[src/rtl/cpu_io_periph.sv]
// CPU I/O port peripheral: LED/switch registers, 4-entry receive FIFO and
// reloadable down-counter timer behind an 8-port window with a level interrupt.
module cpu_io_periph #(
    parameter logic [7:0] BASE = 8'h00
) (
    input  logic       CLK,
    input  logic       xRESET_N,
    input  logic [7:0] PORTID,
    input  logic [7:0] OUTPORT,
    input  logic       WSTROBE,
    input  logic       WSTROBEK,
    input  logic       RSTROBE,
    output logic [7:0] INPORT,
    output logic       INT,
    input  logic [7:0] SW,
    output logic [7:0] LED,
    input  logic [7:0] RX_DATA,
    input  logic       RX_VALID,
    output logic       RX_READY
);
    localparam logic [2:0] OFF_LED    = 3'd0;
    localparam logic [2:0] OFF_SW     = 3'd1;
    localparam logic [2:0] OFF_FIFO   = 3'd2;
    localparam logic [2:0] OFF_STATUS = 3'd3;
    localparam logic [2:0] OFF_IE     = 3'd4;
    localparam logic [2:0] OFF_RELOAD = 3'd5;
    localparam logic [2:0] OFF_TCOUNT = 3'd6;

    typedef struct packed {
        logic       wr;
        logic       rd;
        logic [2:0] off;
        logic [7:0] data;
    } io_req_t;

    io_req_t    req;
    logic       sel;
    logic [1:0] ie;
    logic [7:0] reload, tcount;
    logic       tflag, ovf;
    logic [7:0] sw_s1, sw_s2;
    logic [7:0] mem [4];
    logic [1:0] wr_ptr, rd_ptr;
    logic [2:0] count;
    logic       nempty, full, push, pop;
    logic       wr_reload, wr_status, tflag_set, ovf_set;
    logic [7:0] rdata;

    // Constant-port writes bypass the BASE match and use the low offset bits only.
    assign sel = (PORTID[7:3] == BASE[7:3]);
    always_comb begin
        req.wr   = (WSTROBE & sel) | WSTROBEK;
        req.rd   = RSTROBE & sel;
        req.off  = PORTID[2:0];
        req.data = OUTPORT;
    end

    assign nempty   = (count != 3'd0);
    assign full     = (count == 3'd4);
    assign RX_READY = !full;
    assign push     = RX_VALID & RX_READY;
    assign pop      = req.rd & (req.off == OFF_FIFO) & nempty;
    assign ovf_set  = RX_VALID & full;

    assign wr_reload = req.wr & (req.off == OFF_RELOAD);
    assign wr_status = req.wr & (req.off == OFF_STATUS);
    assign tflag_set = !wr_reload & (reload != 8'd0) & (tcount == 8'd1);

    always_comb begin
        rdata = 8'h00;
        if (sel) begin
            case (req.off)
                OFF_LED:    rdata = LED;
                OFF_SW:     rdata = sw_s2;
                OFF_FIFO:   rdata = nempty ? mem[rd_ptr] : 8'h00;
                OFF_STATUS: rdata = {4'b0, ovf, tflag, full, nempty};
                OFF_IE:     rdata = {6'b0, ie};
                OFF_RELOAD: rdata = reload;
                OFF_TCOUNT: rdata = tcount;
                default:    rdata = 8'h00;
            endcase
        end
    end

    // Storage needs no reset: an empty FIFO never exposes its contents.
    always_ff @(posedge CLK) begin
        if (push) mem[wr_ptr] <= RX_DATA;
    end

    always_ff @(posedge CLK or negedge xRESET_N) begin
        if (!xRESET_N) begin
            INPORT <= 8'h00;
            INT    <= 1'b0;
            LED    <= 8'h00;
            ie     <= 2'b00;
            reload <= 8'h00;
            tcount <= 8'h00;
            tflag  <= 1'b0;
            ovf    <= 1'b0;
            sw_s1  <= 8'h00;
            sw_s2  <= 8'h00;
            wr_ptr <= 2'd0;
            rd_ptr <= 2'd0;
            count  <= 3'd0;
        end else begin
            INPORT <= rdata;
            INT    <= (ie[0] & nempty) | (ie[1] & tflag);
            sw_s1  <= SW;
            sw_s2  <= sw_s1;

            if (req.wr && req.off == OFF_LED) LED <= req.data;
            if (req.wr && req.off == OFF_IE)  ie  <= req.data[1:0];

            if (wr_reload) begin
                reload <= req.data;
                tcount <= req.data;
            end else if (reload == 8'd0) begin
                tcount <= 8'd0;
            end else if (tcount <= 8'd1) begin
                tcount <= reload;
            end else begin
                tcount <= tcount - 8'd1;
            end

            // Setting a sticky flag wins over a same-cycle clear.
            if (tflag_set)                      tflag <= 1'b1;
            else if (wr_status && req.data[2])  tflag <= 1'b0;
            if (ovf_set)                        ovf   <= 1'b1;
            else if (wr_status && req.data[3])  ovf   <= 1'b0;

            if (push) wr_ptr <= wr_ptr + 2'd1;
            if (pop)  rd_ptr <= rd_ptr + 2'd1;
            case ({push, pop})
                2'b10:   count <= count + 3'd1;
                2'b01:   count <= count - 3'd1;
                default: count <= count;
            endcase
        end
    end
endmodule
[config.mk]
export PLATFORM = asap7
export DESIGN_NAME = cpu_io_periph
export DESIGN_NICKNAME = d
export VERILOG_FILES = /design/src/rtl/cpu_io_periph.sv
export SDC_FILE = /design/constraint.sdc
export NUM_CORES = 1
export LEC_CHECK = 0
export ABC_AREA = 1
export ABC_CLOCK_PERIOD_IN_PS = 207
export BUFFER_PORTS_ARGS = -buffer_cell BUFx2_ASAP7_75t_R
export CORE_ASPECT_RATIO = 0.8
export CORE_MARGIN = 2.5
export CORE_UTILIZATION = 41
export CORNER = BC
export CTS_BUF_LIST = BUFx4_ASAP7_75t_R BUFx8_ASAP7_75t_R
export DETAILED_ROUTE_END_ITERATION = 6
export PLACE_DENSITY = 0.6
export RECOVER_POWER = 100
export SLEW_MARGIN = 20
export SYNTH_ARGS = -nofsm -noshare
export SYNTH_HDL_FRONTEND = slang
export SYNTH_SLANG_ARGS = --single-unit
[constraint.sdc]
# times in ps, capacitances in fF
create_clock -name CLK -period 207 [get_ports CLK]
set_clock_uncertainty 5 [all_clocks]
set_input_delay 10.35 -clock CLK [delete_from_list [all_inputs] [get_ports CLK]]
set_output_delay 10.35 -clock CLK [all_outputs]
set_load 1 [all_outputs]
[asap7_excerpts/config.mk]
# From asap7/config.mk (excerpt)
# A value set with ?= is a default, which the design's own settings replace.
export DONT_USE_CELLS          = *x1p*_ASAP7* *xp*_ASAP7*
export DONT_USE_CELLS          += SDF* ICG*
export PLACE_DENSITY ?= 0.60
export MIN_ROUTING_LAYER       ?= M2
export MIN_CLK_ROUTING_LAYER   ?= M4
export MAX_ROUTING_LAYER       ?= M7
[asap7_excerpts/tech.lef]
# From asap7/lef/asap7_tech_1x_201209.lef (excerpt)
LAYER M1
  TYPE ROUTING ;
  DIRECTION VERTICAL ;
  PITCH 0.036 ;
  WIDTH 0.018 ;
END M1
LAYER M2
  TYPE ROUTING ;
  DIRECTION HORIZONTAL ;
  WIDTH 0.018 ;
  PITCH 0.045 0.036 ;
END M2
LAYER M3
  TYPE ROUTING ;
  DIRECTION VERTICAL ;
  PITCH 0.036 ;
  WIDTH 0.018 ;
END M3
LAYER M4
  TYPE ROUTING ;
  DIRECTION HORIZONTAL ;
  PITCH 0.048 ;
  WIDTH 0.024 ;
END M4
LAYER M5
  TYPE ROUTING ;
  DIRECTION VERTICAL ;
  PITCH 0.048 ;
  WIDTH 0.024 ;
END M5
LAYER M6
  TYPE ROUTING ;
  DIRECTION HORIZONTAL ;
  PITCH 0.064 ;
  WIDTH 0.032 ;
END M6
LAYER M7
  TYPE ROUTING ;
  DIRECTION VERTICAL ;
  PITCH 0.064 ;
  WIDTH 0.032 ;
  TYPE ROUTING ;
  DIRECTION VERTICAL ;
END M7
# From asap7/lef/asap7sc7p5t_28_R_1x_220121a.lef (excerpt)
SITE asap7sc7p5t
  CLASS CORE ;
  SIZE 0.054 BY 0.270 ;
END asap7sc7p5t
[asap7_excerpts/setRC.tcl]
# From asap7/setRC.tcl (excerpt)
# kohm/um and fF/um, for estimates until the routed wires are extracted.
set_layer_rc -layer M2 -resistance 4.62311E-02 -capacitance 1.84542E-01
set_layer_rc -layer M3 -resistance 3.63251E-02 -capacitance 1.53955E-01
set_layer_rc -layer M4 -resistance 2.03083E-02 -capacitance 1.89434E-01
set_layer_rc -layer M5 -resistance 1.93005E-02 -capacitance 1.71593E-01
set_layer_rc -layer M6 -resistance 1.18619E-02 -capacitance 1.76146E-01
set_layer_rc -layer M7 -resistance 1.25311E-02 -capacitance 1.47030E-01
set_wire_rc -signal -resistance 3.23151E-02 -capacitance 1.73323E-01
set_wire_rc -clock -resistance 5.13971E-02 -capacitance 1.44549E-01
[asap7_excerpts/cells.lib]
/* An excerpt, not the whole library; the values are those that the flow read. It holds, for a
   selection of cell families, the type with the most total area after synthesis of run 1. It also
   covers part of the worst setup path after synthesis of run 1. Some of that path's arcs have their
   delay table, in full. Where several tables fit an arc's edges, the slowest sets its delay; tables
   that set no delay on this path are left out. All files have the units and conditions of the
   first. Other cells, attributes and tables are omitted. */
/* asap7/lib/NLDM/asap7sc7p5t_AO_RVT_FF_nldm_211120.lib.gz */
library (asap7sc7p5t_AO_RVT_FF_nldm_211120) {
  delay_model : table_lookup;
  capacitive_load_unit (1,ff);
  leakage_power_unit : "1pW";
  time_unit : "1ps";
  voltage_unit : "1V";
  nom_temperature : 0;
  nom_voltage : 0.77;
  operating_conditions (PVT_0P77V_0C) {
    process : 1;
    temperature : 0;
    voltage : 0.77;
  }
  cell (AO21x1_ASAP7_75t_R) {
    area : 0.08748;
    leakage_power () {
      value : 82.0151;
    }
    pin (Y) {
      direction : output;
      function : "(A1 * A2) + (B)";
    }
    pin (A1) {
      direction : input;
      capacitance : 0.620008;
      rise_capacitance : 0.620008;
      fall_capacitance : 0.611597;
    }
    pin (A2) {
      direction : input;
      capacitance : 0.634173;
      rise_capacitance : 0.634173;
      fall_capacitance : 0.634001;
    }
    pin (B) {
      direction : input;
      capacitance : 0.634463;
      rise_capacitance : 0.626818;
      fall_capacitance : 0.634463;
    }
  }
}
/* asap7/lib/NLDM/asap7sc7p5t_INVBUF_RVT_FF_nldm_220122.lib.gz */
library (asap7sc7p5t_INVBUF_RVT_FF_nldm_211120) {
  lu_table_template (delay_template_7x7_x1) {
    variable_1 : input_net_transition;
    variable_2 : total_output_net_capacitance;
  }
  cell (BUFx6f_ASAP7_75t_R) {
    area : 0.1458;
    pin (Y) {
      direction : output;
      function : "A";
      timing () {
        related_pin : "A";
        timing_sense : positive_unate;
        timing_type : combinational;
        cell_fall (delay_template_7x7_x1) {
          index_1 ("5, 10, 20, 40, 80, 160, 320");
          index_2 ("2.88, 5.76, 11.52, 23.04, 46.08, 92.16, 184.32");
          values ( \
            "11.6621, 13.293, 16.0337, 20.8956, 30.1405, 48.369, 84.7359", \
            "13.3651, 14.9841, 17.745, 22.5971, 31.841, 50.0699, 86.4332", \
            "16.4406, 18.0847, 20.795, 25.6444, 34.9128, 53.1437, 89.5148", \
            "20.8547, 22.59, 25.426, 30.38, 39.6808, 57.9089, 94.2168", \
            "27.0463, 28.9333, 31.9833, 37.1106, 46.4456, 64.7215, 101.006", \
            "35.7222, 37.8226, 41.1084, 46.4533, 55.8543, 74.0139, 110.301", \
            "48.2373, 50.5824, 54.2681, 60.1279, 69.7688, 87.9994, 124.265" \
          );
        }
      }
    }
    pin (A) {
      direction : input;
      capacitance : 1.33316;
      rise_capacitance : 1.33316;
      fall_capacitance : 1.32962;
    }
  }
}
/* asap7/lib/NLDM/asap7sc7p5t_OA_RVT_FF_nldm_211120.lib.gz */
library (asap7sc7p5t_OA_RVT_FF_nldm_211120) {
  lu_table_template (delay_template_7x7_x1) {
    variable_1 : input_net_transition;
    variable_2 : total_output_net_capacitance;
  }
  cell (OA21x2_ASAP7_75t_R) {
    area : 0.10206;
    leakage_power () {
      value : 118.393;
    }
    pin (Y) {
      direction : output;
      function : "(A1 * B) + (A2 * B)";
      timing () {
        related_pin : "B";
        timing_sense : positive_unate;
        timing_type : combinational;
        when : "(A1 * !A2)";
        cell_rise (delay_template_7x7_x1) {
          index_1 ("5, 10, 20, 40, 80, 160, 320");
          index_2 ("1.44, 2.88, 5.76, 11.52, 23.04, 46.08, 92.16");
          values ( \
            "16.2206, 18.7715, 23.1502, 31.1067, 46.4611, 76.8978, 137.659", \
            "17.1387, 19.688, 24.067, 32.0298, 47.3849, 77.8255, 138.587", \
            "18.9316, 21.4773, 25.8598, 33.8223, 49.1643, 79.6105, 140.368", \
            "21.713, 24.3251, 28.7729, 36.8195, 52.1936, 82.6403, 143.418", \
            "25.7161, 28.3808, 32.8934, 40.9589, 56.4464, 86.9932, 147.727", \
            "31.0501, 33.8855, 38.5195, 46.6284, 62.1785, 92.6434, 153.608", \
            "37.5161, 40.666, 45.6937, 54.1401, 69.7116, 100.244, 161.192" \
          );
        }
      }
    }
    pin (A1) {
      direction : input;
      capacitance : 0.618357;
      rise_capacitance : 0.61012;
      fall_capacitance : 0.618357;
    }
    pin (A2) {
      direction : input;
      capacitance : 0.64849;
      rise_capacitance : 0.64849;
      fall_capacitance : 0.648421;
    }
    pin (B) {
      direction : input;
      capacitance : 0.636321;
      rise_capacitance : 0.636321;
      fall_capacitance : 0.629252;
    }
  }
}
/* asap7/lib/NLDM/asap7sc7p5t_SIMPLE_RVT_FF_nldm_211120.lib.gz */
library (asap7sc7p5t_SIMPLE_RVT_FF_nldm_250407) {
  lu_table_template (delay_template_7x7) {
    variable_1 : input_net_transition;
    variable_2 : total_output_net_capacitance;
  }
  cell (NAND2x1_ASAP7_75t_R) {
    area : 0.08748;
    cell_leakage_power : 73.0228;
    leakage_power () {
      value : 73.0228;
    }
    pin (Y) {
      direction : output;
      function : "(!A) + (!B)";
    }
    pin (A) {
      direction : input;
      capacitance : 1.07898;
      rise_capacitance : 1.07898;
      fall_capacitance : 1.04531;
    }
    pin (B) {
      direction : input;
      capacitance : 1.08055;
      rise_capacitance : 1.07894;
      fall_capacitance : 1.08055;
    }
  }
  cell (NAND2x2_ASAP7_75t_R) {
    area : 0.1458;
    pin (Y) {
      direction : output;
      function : "(!A) + (!B)";
      timing () {
        related_pin : "A";
        timing_sense : negative_unate;
        timing_type : combinational;
        cell_rise (delay_template_7x7) {
          index_1 ("5, 10, 20, 40, 80, 160, 320");
          index_2 ("1.44, 2.88, 5.76, 11.52, 23.04, 46.08, 92.16");
          values ( \
            "7.70223, 9.71987, 13.6363, 21.3366, 36.6264, 67.135, 128.084", \
            "9.34862, 11.3785, 15.3199, 23.0438, 38.3531, 68.8662, 129.848", \
            "12.2252, 14.6549, 18.7669, 26.515, 41.8539, 72.3806, 133.367", \
            "16.3774, 19.5022, 24.8643, 33.517, 48.88, 79.4439, 140.475", \
            "22.4811, 26.5498, 33.5988, 44.9362, 62.9085, 93.5507, 154.657", \
            "31.7285, 37.1278, 46.3945, 61.2255, 84.9883, 121.485, 183.076", \
            "46.8582, 53.7978, 65.5195, 85.1937, 116.415, 164.683, 238.864" \
          );
        }
      }
    }
    pin (A) {
      direction : input;
      capacitance : 2.09909;
      rise_capacitance : 2.09909;
      fall_capacitance : 2.03619;
    }
    pin (B) {
      direction : input;
      capacitance : 2.22176;
      rise_capacitance : 2.21795;
      fall_capacitance : 2.22176;
    }
  }
}
/* asap7/lib/NLDM/asap7sc7p5t_SEQ_RVT_FF_nldm_220123.lib */
library (asap7sc7p5t_SEQ_RVT_FF_nldm_220123) {
  cell (DFFASRHQNx1_ASAP7_75t_R) {
    area : 0.37908;
    leakage_power () {
      value : 190.671;
    }
    pin (QN) {
      direction : output;
      function : "IQN";
    }
    pin (CLK) {
      direction : input;
      capacitance : 0.503152;
      rise_capacitance : 0.503152;
      fall_capacitance : 0.502958;
    }
    pin (D) {
      direction : input;
      capacitance : 0.623429;
      rise_capacitance : 0.623429;
      fall_capacitance : 0.620511;
    }
    pin (RESETN) {
      direction : input;
      capacitance : 0.802909;
      rise_capacitance : 0.802909;
      fall_capacitance : 0.800303;
    }
    pin (SETN) {
      direction : input;
      capacitance : 1.16446;
      rise_capacitance : 1.16211;
      fall_capacitance : 1.16446;
    }
    ff (IQN,IQNN) {
      clear : "!SETN";
      clocked_on : "CLK";
      next_state : "!D";
      preset : "!RESETN";
    }
  }
}
* Cells and area after synthesis of run 1, for the excerpt's cell types
Instances and area:
- DFFASRHQNx1 | count 60, area of all instances 22.745 sq um
- NAND2x1 | count 69, area of all instances 6.036 sq um
- OA21x2 | count 43, area of all instances 4.389 sq um
- AO21x1 | count 43, area of all instances 3.762 sq um
- NAND2x2 | count 9, area of all instances 1.312 sq um
- BUFx6f | count 5, area of all instances 0.729 sq um
- other types (28) | count 230, area of all instances 27.425 sq um
- all cells | count 459, area of all instances 66.397 sq um

* Slew, load and delay along the worst setup path after synthesis of run 1
No wires, ideal clock.
Launch: path kind register to register, launch clock arrival 0.0 ps
Arc by arc:
- DFFASRHQNx1 | arc CLK -> QN, edge in and out rise -> fall, input slew 0.0 ps, output load 4.46 fF, cell delay 50.5 ps, output arrival 50.5 ps
- NAND2x2 | arc A -> Y, edge in and out fall -> rise, input slew 34.3 ps, output load 4.55 fF, cell delay 21.0 ps, output arrival 71.5 ps
- OA21x2 | arc A1 -> Y, edge in and out rise -> rise, input slew 24.5 ps, output load 6.19 fF, cell delay 28.5 ps, output arrival 100.1 ps
- INVx5 | arc A -> Y, edge in and out rise -> fall, input slew 22.7 ps, output load 6.03 fF, cell delay 9.5 ps, output arrival 109.6 ps
- NOR2x2 | arc B -> Y, edge in and out fall -> rise, input slew 11.5 ps, output load 5.35 fF, cell delay 13.3 ps, output arrival 122.9 ps
- NAND2x2 | arc B -> Y, edge in and out rise -> fall, input slew 22.4 ps, output load 7.81 fF, cell delay 16.7 ps, output arrival 139.6 ps
- BUFx6f | arc A -> Y, edge in and out fall -> fall, input slew 24.5 ps, output load 7.35 fF, cell delay 19.8 ps, output arrival 159.5 ps
- NAND2x1 | arc B -> Y, edge in and out fall -> rise, input slew 10.2 ps, output load 0.64 fF, cell delay 7.6 ps, output arrival 167.1 ps
- OA21x2 | arc B -> Y, edge in and out rise -> rise, input slew 12.0 ps, output load 0.62 fF, cell delay 16.0 ps, output arrival 183.1 ps
End of the path: arrival time 183.1 ps, data required time 187.0 ps, slack 3.9 ps

==> reports/qor.csv, run 1 <==
stage;metric;value;unit
run_status;run status;complete, no violations;
die;Die Y;16.38;um
grt;global-route wire length before repair;2366;um
power;pwr dens;30100;nW/um2
sta;actual slew at the worst max-slew pin;122.7;ps
clock_network;CTS Root Cell;BUFx4;
grt;largest net degree at the start of global routing;39;
sta;period utilisation layout;97.14;%
clock_network;Clock Latency Late Sink;52;ps
clock_network;CTS Buf Count;9;
logic_synthesis;post-synthesis cell area;66.40;um2
clock_network;CTS Buffer Depth;2;
grt;gr ovfl total;0;
placed_design;DP Wirelength;1069;um
sta;Period minus WS final;201.1;ps
logic_synthesis;largest area contributor in the netlist;DFFASRHQNx1;
routing;WL final;1481;um
sta;RSZ-0062 raised after global routing;no;
routing;first drt pass iteration count;3;
logic_synthesis;Synth Register Bits;92;
setup_path;R2R depth;8;
placed_design;area post-placement;75.09;um2
sta;Slew Limit Fails;0;
placed_design;# port buffers;55;
grt;GRT Resource Usage Total;5.866;%
grt;vias in the first global route;4615;
logic_synthesis;Yosys top cell area share;34.26;%
die;I/O Pins;56;
die;Row Count;41;
sta;count of final setup violators;0;
setup_path;Startpoint Class;flip-flop;
setup_path;Worst EP arrival;239;ps
placed_design;GPL Wtd Cong;0.5429;
logic_synthesis;Post-Syn Instances;459;
routing;DR WL/cell;1.851;um
clock_network;H-Tree Depth;3;
worst_hold_path;Min-Delay Path Class;in -> reg;
setup_path;Crit Path Max Fanout;12;
logic_synthesis;Netlist cell types;34;
routing;vias per cell;6.099;
power;VDD IR max;9.930;mV
clock_network;total clock sinks;92;
logic_synthesis;synthesized area per cell;0.1447;um2
cells_and_area;Syn-to-layout area delta;30.74;%
logic_synthesis;sequential-to-total area share from yosys stat;48.31;%
sta;Total Neg Setup Slack;0;ps
sta;fmax;4973;MHz
routing;post-route antenna net violation count;0;
cells_and_area;Nets;751;
power;LEAKAGE;0.04620;uW
clock_network;clock slew at reported path FFs;24;ps
logic_synthesis;Top FF cell, synth;DFFASRHQNx1;
die;Die X;19.23;um
setup_path;WP data required;245;ps
routing;Detailed Route Iter0 Violations;76;
worst_hold_path;hold depth;4;
die;Die ar.;315.0;um2
logic_synthesis;largest cells by area after synthesis;DFFASRHQNx1 (34%), DFFHQNx1 (14%), NAND2x1 (9.1%);
clock_network;CTS tree;done;
setup_path;Setup CP Type;reg -> reg;
sta;Rel. slew slack;61.65;%
sta;Final Hold Viols;0;
cells_and_area;share of cells above drive strength 1;40.81;%
cells_and_area;ANT cells;0;
routing;total number of vias;4879;
cells_and_area;post-route cell area;86.81;um2
logic_synthesis;FFs w/ async S/R, synth;65.22;%
die;Core ar.;156.6;um2
setup_path;Critical Path Sink Type;flip-flop;
routing;DRC;0;
logic_synthesis;YS warnings;1;
die;Initial Utilization;42.39;%
run;Maximum Capacitance Violations;0;
==> sequential cells by signal, indices dropped and copies added, names as in the netlist <==
register  cells
INT           1
ie            2
sw_s1         8
mem          32
reload        8
count         3
INPORT        8
rd_ptr        2
tcount        8
sw_s2         8
LED           8
tflag         1
ovf           1
wr_ptr        2
==> stage by stage <==
stage	power (uW)	cells	hold WS, ps	utilization [%]	setup WS [ps]
2_1_floorplan	1965	518	-11.55	-	3.861
3_3_place_gp	2100	654	6.482	47.94	16.11
3_5_place_dp	2110	654	6.533	47.94	13.34
4_1_cts	2594	794	1.367	55.20	3.335
5_1_grt	2706	800	0.08604	55.43	1.391
6_report	2613	800	4.053	55.43	5.924
==> synthesized netlist by cell type, types with 2 or more instances <==
| library cell | count |
|---|---|
| DFFHQNx1 | 32 |
| INVx2 | 3 |
| NAND3x1 | 6 |
| AND2x2 | 10 |
| INVx3 | 2 |
| BUFx2 | 6 |
| OA21x2 | 43 |
| BUFx6f | 5 |
| INVx1 | 57 |
| DFFASRHQNx1 | 60 |
| BUFx4f | 2 |
| OR4x1 | 5 |
| AOI21x1 | 12 |
| NAND2x1 | 69 |
| OAI22x1 | 2 |
| AOI22x1 | 8 |
| AND3x1 | 11 |
| OAI21x1 | 28 |
| NOR3x1 | 2 |
| AND4x1 | 4 |
| AO21x1 | 43 |
| NAND2x2 | 9 |
| OR2x2 | 2 |
| OA22x2 | 3 |
| XOR2x2 | 6 |
| NOR2x1 | 21 |
==> cells in the final DEF, fill, tap and decap left out, types with 5 or more instances in the layout <==
master	count
NOR2x1	21
AND2x2	11
OR4x1	5
XOR2x2	6
DFFHQNx1	32
TIEHIx1	60
INVx1	58
NAND3x1	6
OA21x2	43
AND3x1	11
BUFx4	9
AO21x1	44
AOI22x1	8
NAND2x1	70
DFFASRHQNx1	60
NAND2x2	8
BUFx3	12
AOI21x1	12
OAI21x1	28
BUFx2	183
==> worst max-delay path: stages, from the launching register on <==
cell	delay (ps)
DFFASRHQNx1	51
NAND2x2	16
OA21x2	27
INVx5	10
NOR2x2	14
NAND2x2	19
BUFx3	22
NAND2x1	7
OA21x2	17
==> cell families (layout without fill, tap and decap cells) <==
family,Yosys count,in the layout,synth area share (%)
other cells,1,60,0.06588
flops,92,92,48.31
xor+xnor,7,7,1.691
buf+inv,76,276,6.500
compound gates,142,142,22.82
simple gates,141,141,20.62
==> per-layer routing <==
| metal | share of wire, % | global-route usage, % | routed length (um) |
|---|---|---|---|
| M2 | 44 | 14.06 | 649 |
| M3 | 44 | 10.64 | 656 |
| M4 | 9.0 | 2.545 | 133 |
| M5 | 2.8 | 1.544 | 41 |
| M6 | 0 | 0 | 0 |
| M7 | 0 | 0 | 0 |
==> layout make-up <==
type	count	area, um2
clock buffer	9	0.9185
clock inverter	7	1.414
fill	811	69.81
inverter	63	2.872
multi-input combinational	290	29.83
sequential	92	32.08
tap	82	2.391
tie	60	2.624
timing repair buffer	197	14.68
==> timing repair <==
action	4_1_cts	5_1_grt
hold buffers	124	0
endpoints found under the setup margin	0	8
setup buffers	0	6
gates resized for setup	0	1
hold endpoints to repair	98	0
==> power by group <==
group / internal (uW) / leakage [uW] / switching (uW)
Sequential: 940 / 0.0115 / 174
Clock: 137 / 0.00132 / 271
Combinational: 584 / 0.0334 / 506
Total: 1660 / 0.0462 / 952
==> path summary, 6_finish.rpt <==
| kind | start | to | slack [ps] |
|---|---|---|---|
| worst max register to register | count[1]$_DFFE_PN0P_ | mem[3][4]$_DFFE_PP_ | 6 |
| worst max-delay path | count[1]$_DFFE_PN0P_ | mem[3][4]$_DFFE_PP_ | 6 |
| min in group asynchronous | xRESET_N | LED[2]$_DFFE_PN0P_ | 8 |
| worst min-delay path | PORTID[1] | INPORT[7]$_DFF_PN0_ | 4 |
| max in group asynchronous | xRESET_N | INPORT[5]$_DFF_PN0_ | 147 |
| worst min register to register | sw_s1[2]$_DFF_PN0_ | sw_s2[2]$_DFF_PN0_ | 25 |
(Power assumes the default switching activity.)
==> run 2: changes to the inputs <==
--- a/config.mk
+++ b/config.mk
@@ -8,7 +8,7 @@
 export ABC_AREA = 1
 export ABC_CLOCK_PERIOD_IN_PS = 207
 export BUFFER_PORTS_ARGS = -buffer_cell BUFx2_ASAP7_75t_R
-export CORE_ASPECT_RATIO = 0.8
+export CORE_ASPECT_RATIO = 0.7
 export CORE_MARGIN = 2.5
 export CORE_UTILIZATION = 41
 export CORNER = BC
@@ -16,7 +16,7 @@
 export DETAILED_ROUTE_END_ITERATION = 6
 export PLACE_DENSITY = 0.6
 export RECOVER_POWER = 100
-export SLEW_MARGIN = 20
+export SLEW_MARGIN = 10
 export SYNTH_ARGS = -nofsm -noshare
 export SYNTH_HDL_FRONTEND = slang
 export SYNTH_SLANG_ARGS = --single-unit
==> run 2 against run 1 <==
Register-to-register slack worse by 2 ps. Setup slack worse by 2.2 ps. Sequential power hardly changed. First-iteration DRC count is 7.9% higher. Cell area is 0.37% lower. Non-clock buffer count is 5 higher. Critical endpoint is now mem[1][3]$_DFFE_PP_.
==> reports/qor.csv, run 2 (synthesis gave the netlist of run 1 again) <==
stage;metric;value;unit;change
run_status;run status;complete, no violations;;
setup_path;Slowest cell on crit path;DFFASRHQNx1;;
sta;Final Hold Viols;0;;unchanged
die;Die ar.;316.2;um2;+0.40%
grt;largest net degree at the start of global routing;28;;-28%
power;VDD IR max;8.549;mV;-14%
sta;period utilisation layout;98.21;%;+1.1 points
routing;WL final;1545;um;+4.3%
setup_path;WP data required;245;ps;about the same
die;Core ar.;155.1;um2;-0.95%
placed_design;GPL Wtd Cong;0.5627;;+3.6%
worst_hold_path;Min-Delay Path Class;in -> reg;;
die;Initial Utilization;42.80;%;+0.41 points
die;Die Y;15.65;um;-4.5%
power;pwr dens;30260;nW/um2;+0.54%
grt;vias in the first global route;4624;;+0.20%
cells_and_area;commonest non-fill, non-tap cell in the layout;BUFx2;;
placed_design;area post-placement;75.00;um2;-0.12%
routing;total number of vias;4986;;+2.2%
clock_network;CTS Buf Count;9;;unchanged
run;Maximum Capacitance Violations;0;;unchanged
placed_design;# port buffers;55;;unchanged
grt;gr ovfl total;0;;unchanged
setup_path;CP peak stage delay;52;ps;about the same
setup_path;crit path buf inv count;2;;unchanged
clock_network;CTS Root Cell;BUFx4;;
routing;DR WL/cell;1.934;um;+4.5%
cells_and_area;Fillers;841;;+3.7%
sta;Total Neg Setup Slack;0;ps;unchanged
setup_path;Critical Path Sink Type;flip-flop;;
clock_network;CTS Buffer Depth;2;;unchanged
sta;Slew Limit Fails;0;;unchanged
placed_design;Place WS;14.38;ps;+1.036 ps
clock_network;CTS tree;done;;
placed_design;DP Wirelength;1117;um;+4.5%
routing;post-route antenna net violation count;0;;unchanged
cells_and_area;Nets;756;;+0.67%
setup_path;CP top delay family;simple AND/OR/NAND/NOR gates;;
sta;fmax;4919;MHz;-1.1%
setup_path;Crit Path Max Fanout;15;;+3
sta;count of final setup violators;0;;unchanged
setup_path;worst-path cell chain;NAND2x2 > OA21x2 > INVx5 > NOR2x2 > NAND2x2 > BUFx3 > NAND2x1 > OA21x2;;
clock_network;clock slew at reported path FFs;22;ps;-2 ps
cells_and_area;fin util;55.75;%;+0.32 points
routing;vias per cell;6.240;;+2.3%
setup_path;Startpoint Class;flip-flop;;
cells_and_area;max reg flops;32;;unchanged
routing;Detailed Route Iter0 Violations;82;;+7.9%
sta;RSZ-0062 raised after global routing;yes;;
grt;GRT Resource Usage Total;5.969;%;+0.10 points
power;Power, Total;2617;uW;+0.17%
power;LEAKAGE;0.04663;uW;+0.94%
setup_path;Worst EP arrival;241;ps;+2 ps
clock_network;H-Tree Depth;3;;unchanged
sta;Period minus WS final;203.3;ps;+2.209 ps
cells_and_area;Syn-to-layout area delta;30.26;%;
cells_and_area;share of cells above drive strength 1;40.80;%;about the same
die;Die X;20.21;um;+5.1%
die;Row Count;38;;-7.3%
cells_and_area;commonest cells after routing, fill and taps aside;BUFx2 (181), NAND2x1 (70), INVx1 (61);;
cells_and_area;largest reg by FF count;mem;;
clock_network;total clock sinks;92;;unchanged
cells_and_area;post-route cell area;86.49;um2;-0.37%
sta;final setup margin;3.715;ps;-2.209 ps
cells_and_area;ANT cells;0;;unchanged
clock_network;Clock Latency Late Sink;51;ps;about the same
die;I/O Pins;56;;unchanged
routing;DRC;0;;unchanged
sta;actual slew at the worst max-slew pin;116.9;ps;-5.827 ps
setup_path;Setup CP Type;reg -> reg;;
routing;first drt pass iteration count;3;;unchanged
sta;Rel. slew slack;63.47;%;+1.8 points
grt;global-route wire length before repair;2411;um;+1.9%
==> run 2: changes by cell type in the layout (fill, tap and decap cells not counted), sizes merged <==
cell / before / now
BUF: 206 / 211
INV: 67 / 69
CKINVDC: 3 / 1
==> run 2: report_power, final <==
group / switching [uW] / internal (uW)
logic: 520 / 611
registers: 174 / 940
clock network: 246 / 125
total: 941 / 1680
==> run 2: worst paths after layout <==
kind                                   endpoint  cells after the start                  from  slack, ps
max                         mem[1][3]$_DFFE_PP_                      8  count[1]$_DFFE_PN0P_          4
min                        count[2]$_DFFE_PN0P_                      7             PORTID[6]          2
max reg2reg                 mem[1][3]$_DFFE_PP_                      8  count[1]$_DFFE_PN0P_          4
min reg2reg                  sw_s2[7]$_DFF_PN0_                      1    sw_s1[7]$_DFF_PN0_         25
max in group asynchronous   INPORT[1]$_DFF_PN0_                      5              xRESET_N        154
min in group asynchronous    LED[0]$_DFFE_PN0P_                      5              xRESET_N          5
==> run 2: timing repair <==
item | 4_1_cts | 5_1_grt
setup endpoints to repair | 0 | 8
setup buffers | 0 | 13
hold endpoints to repair | 102 | 0
hold buffers | 121 | 0
resized for setup | 0 | 1
==> run 2: area by class of cell <==
type / instances / area [um2] / share of cell area, %
clock buffers: 9 / 0.9185 / 1.062
clock inverters: 7 / 0.7873 / 0.9103
inverters: 63 / 2.829 / 3.270
multi-input cells: 290 / 29.83 / 34.49
flip-flops and latches: 92 / 32.08 / 37.09
well taps: 76 / 2.216 / 2.562
tie cells: 60 / 2.624 / 3.034
repair buffers: 202 / 15.21 / 17.58
==> run 2: per-stage QoR <==
stage	hold slack (ps)	std cells
after CTS	0.1454	786
after floorplan	-11.55	518
final	2.222	799
after global routing	0.2603	799
after global placement	6.444	649
after detailed placement	6.521	649
==> run 2: per-layer routing <==
layer	vias up	share of wire [%]	wire length, um	GRT usage, %
M7	-	0	0	0
M6	0	0.065	1	0
M5	3	3.8	58	1.674
M4	47	10	156	2.890
M3	284	42	650	10.31
M2	2696	44	678	14.48
M1	1956	-	-	-
==> run 2: tightest hold or removal path, cell delays in order <==
cell,delay [ps]
BUFx2,12
NOR3x1,7
NAND3x1,8
NOR2x1,13
NAND3x1,8
NAND3x1,8
NAND2x1,6
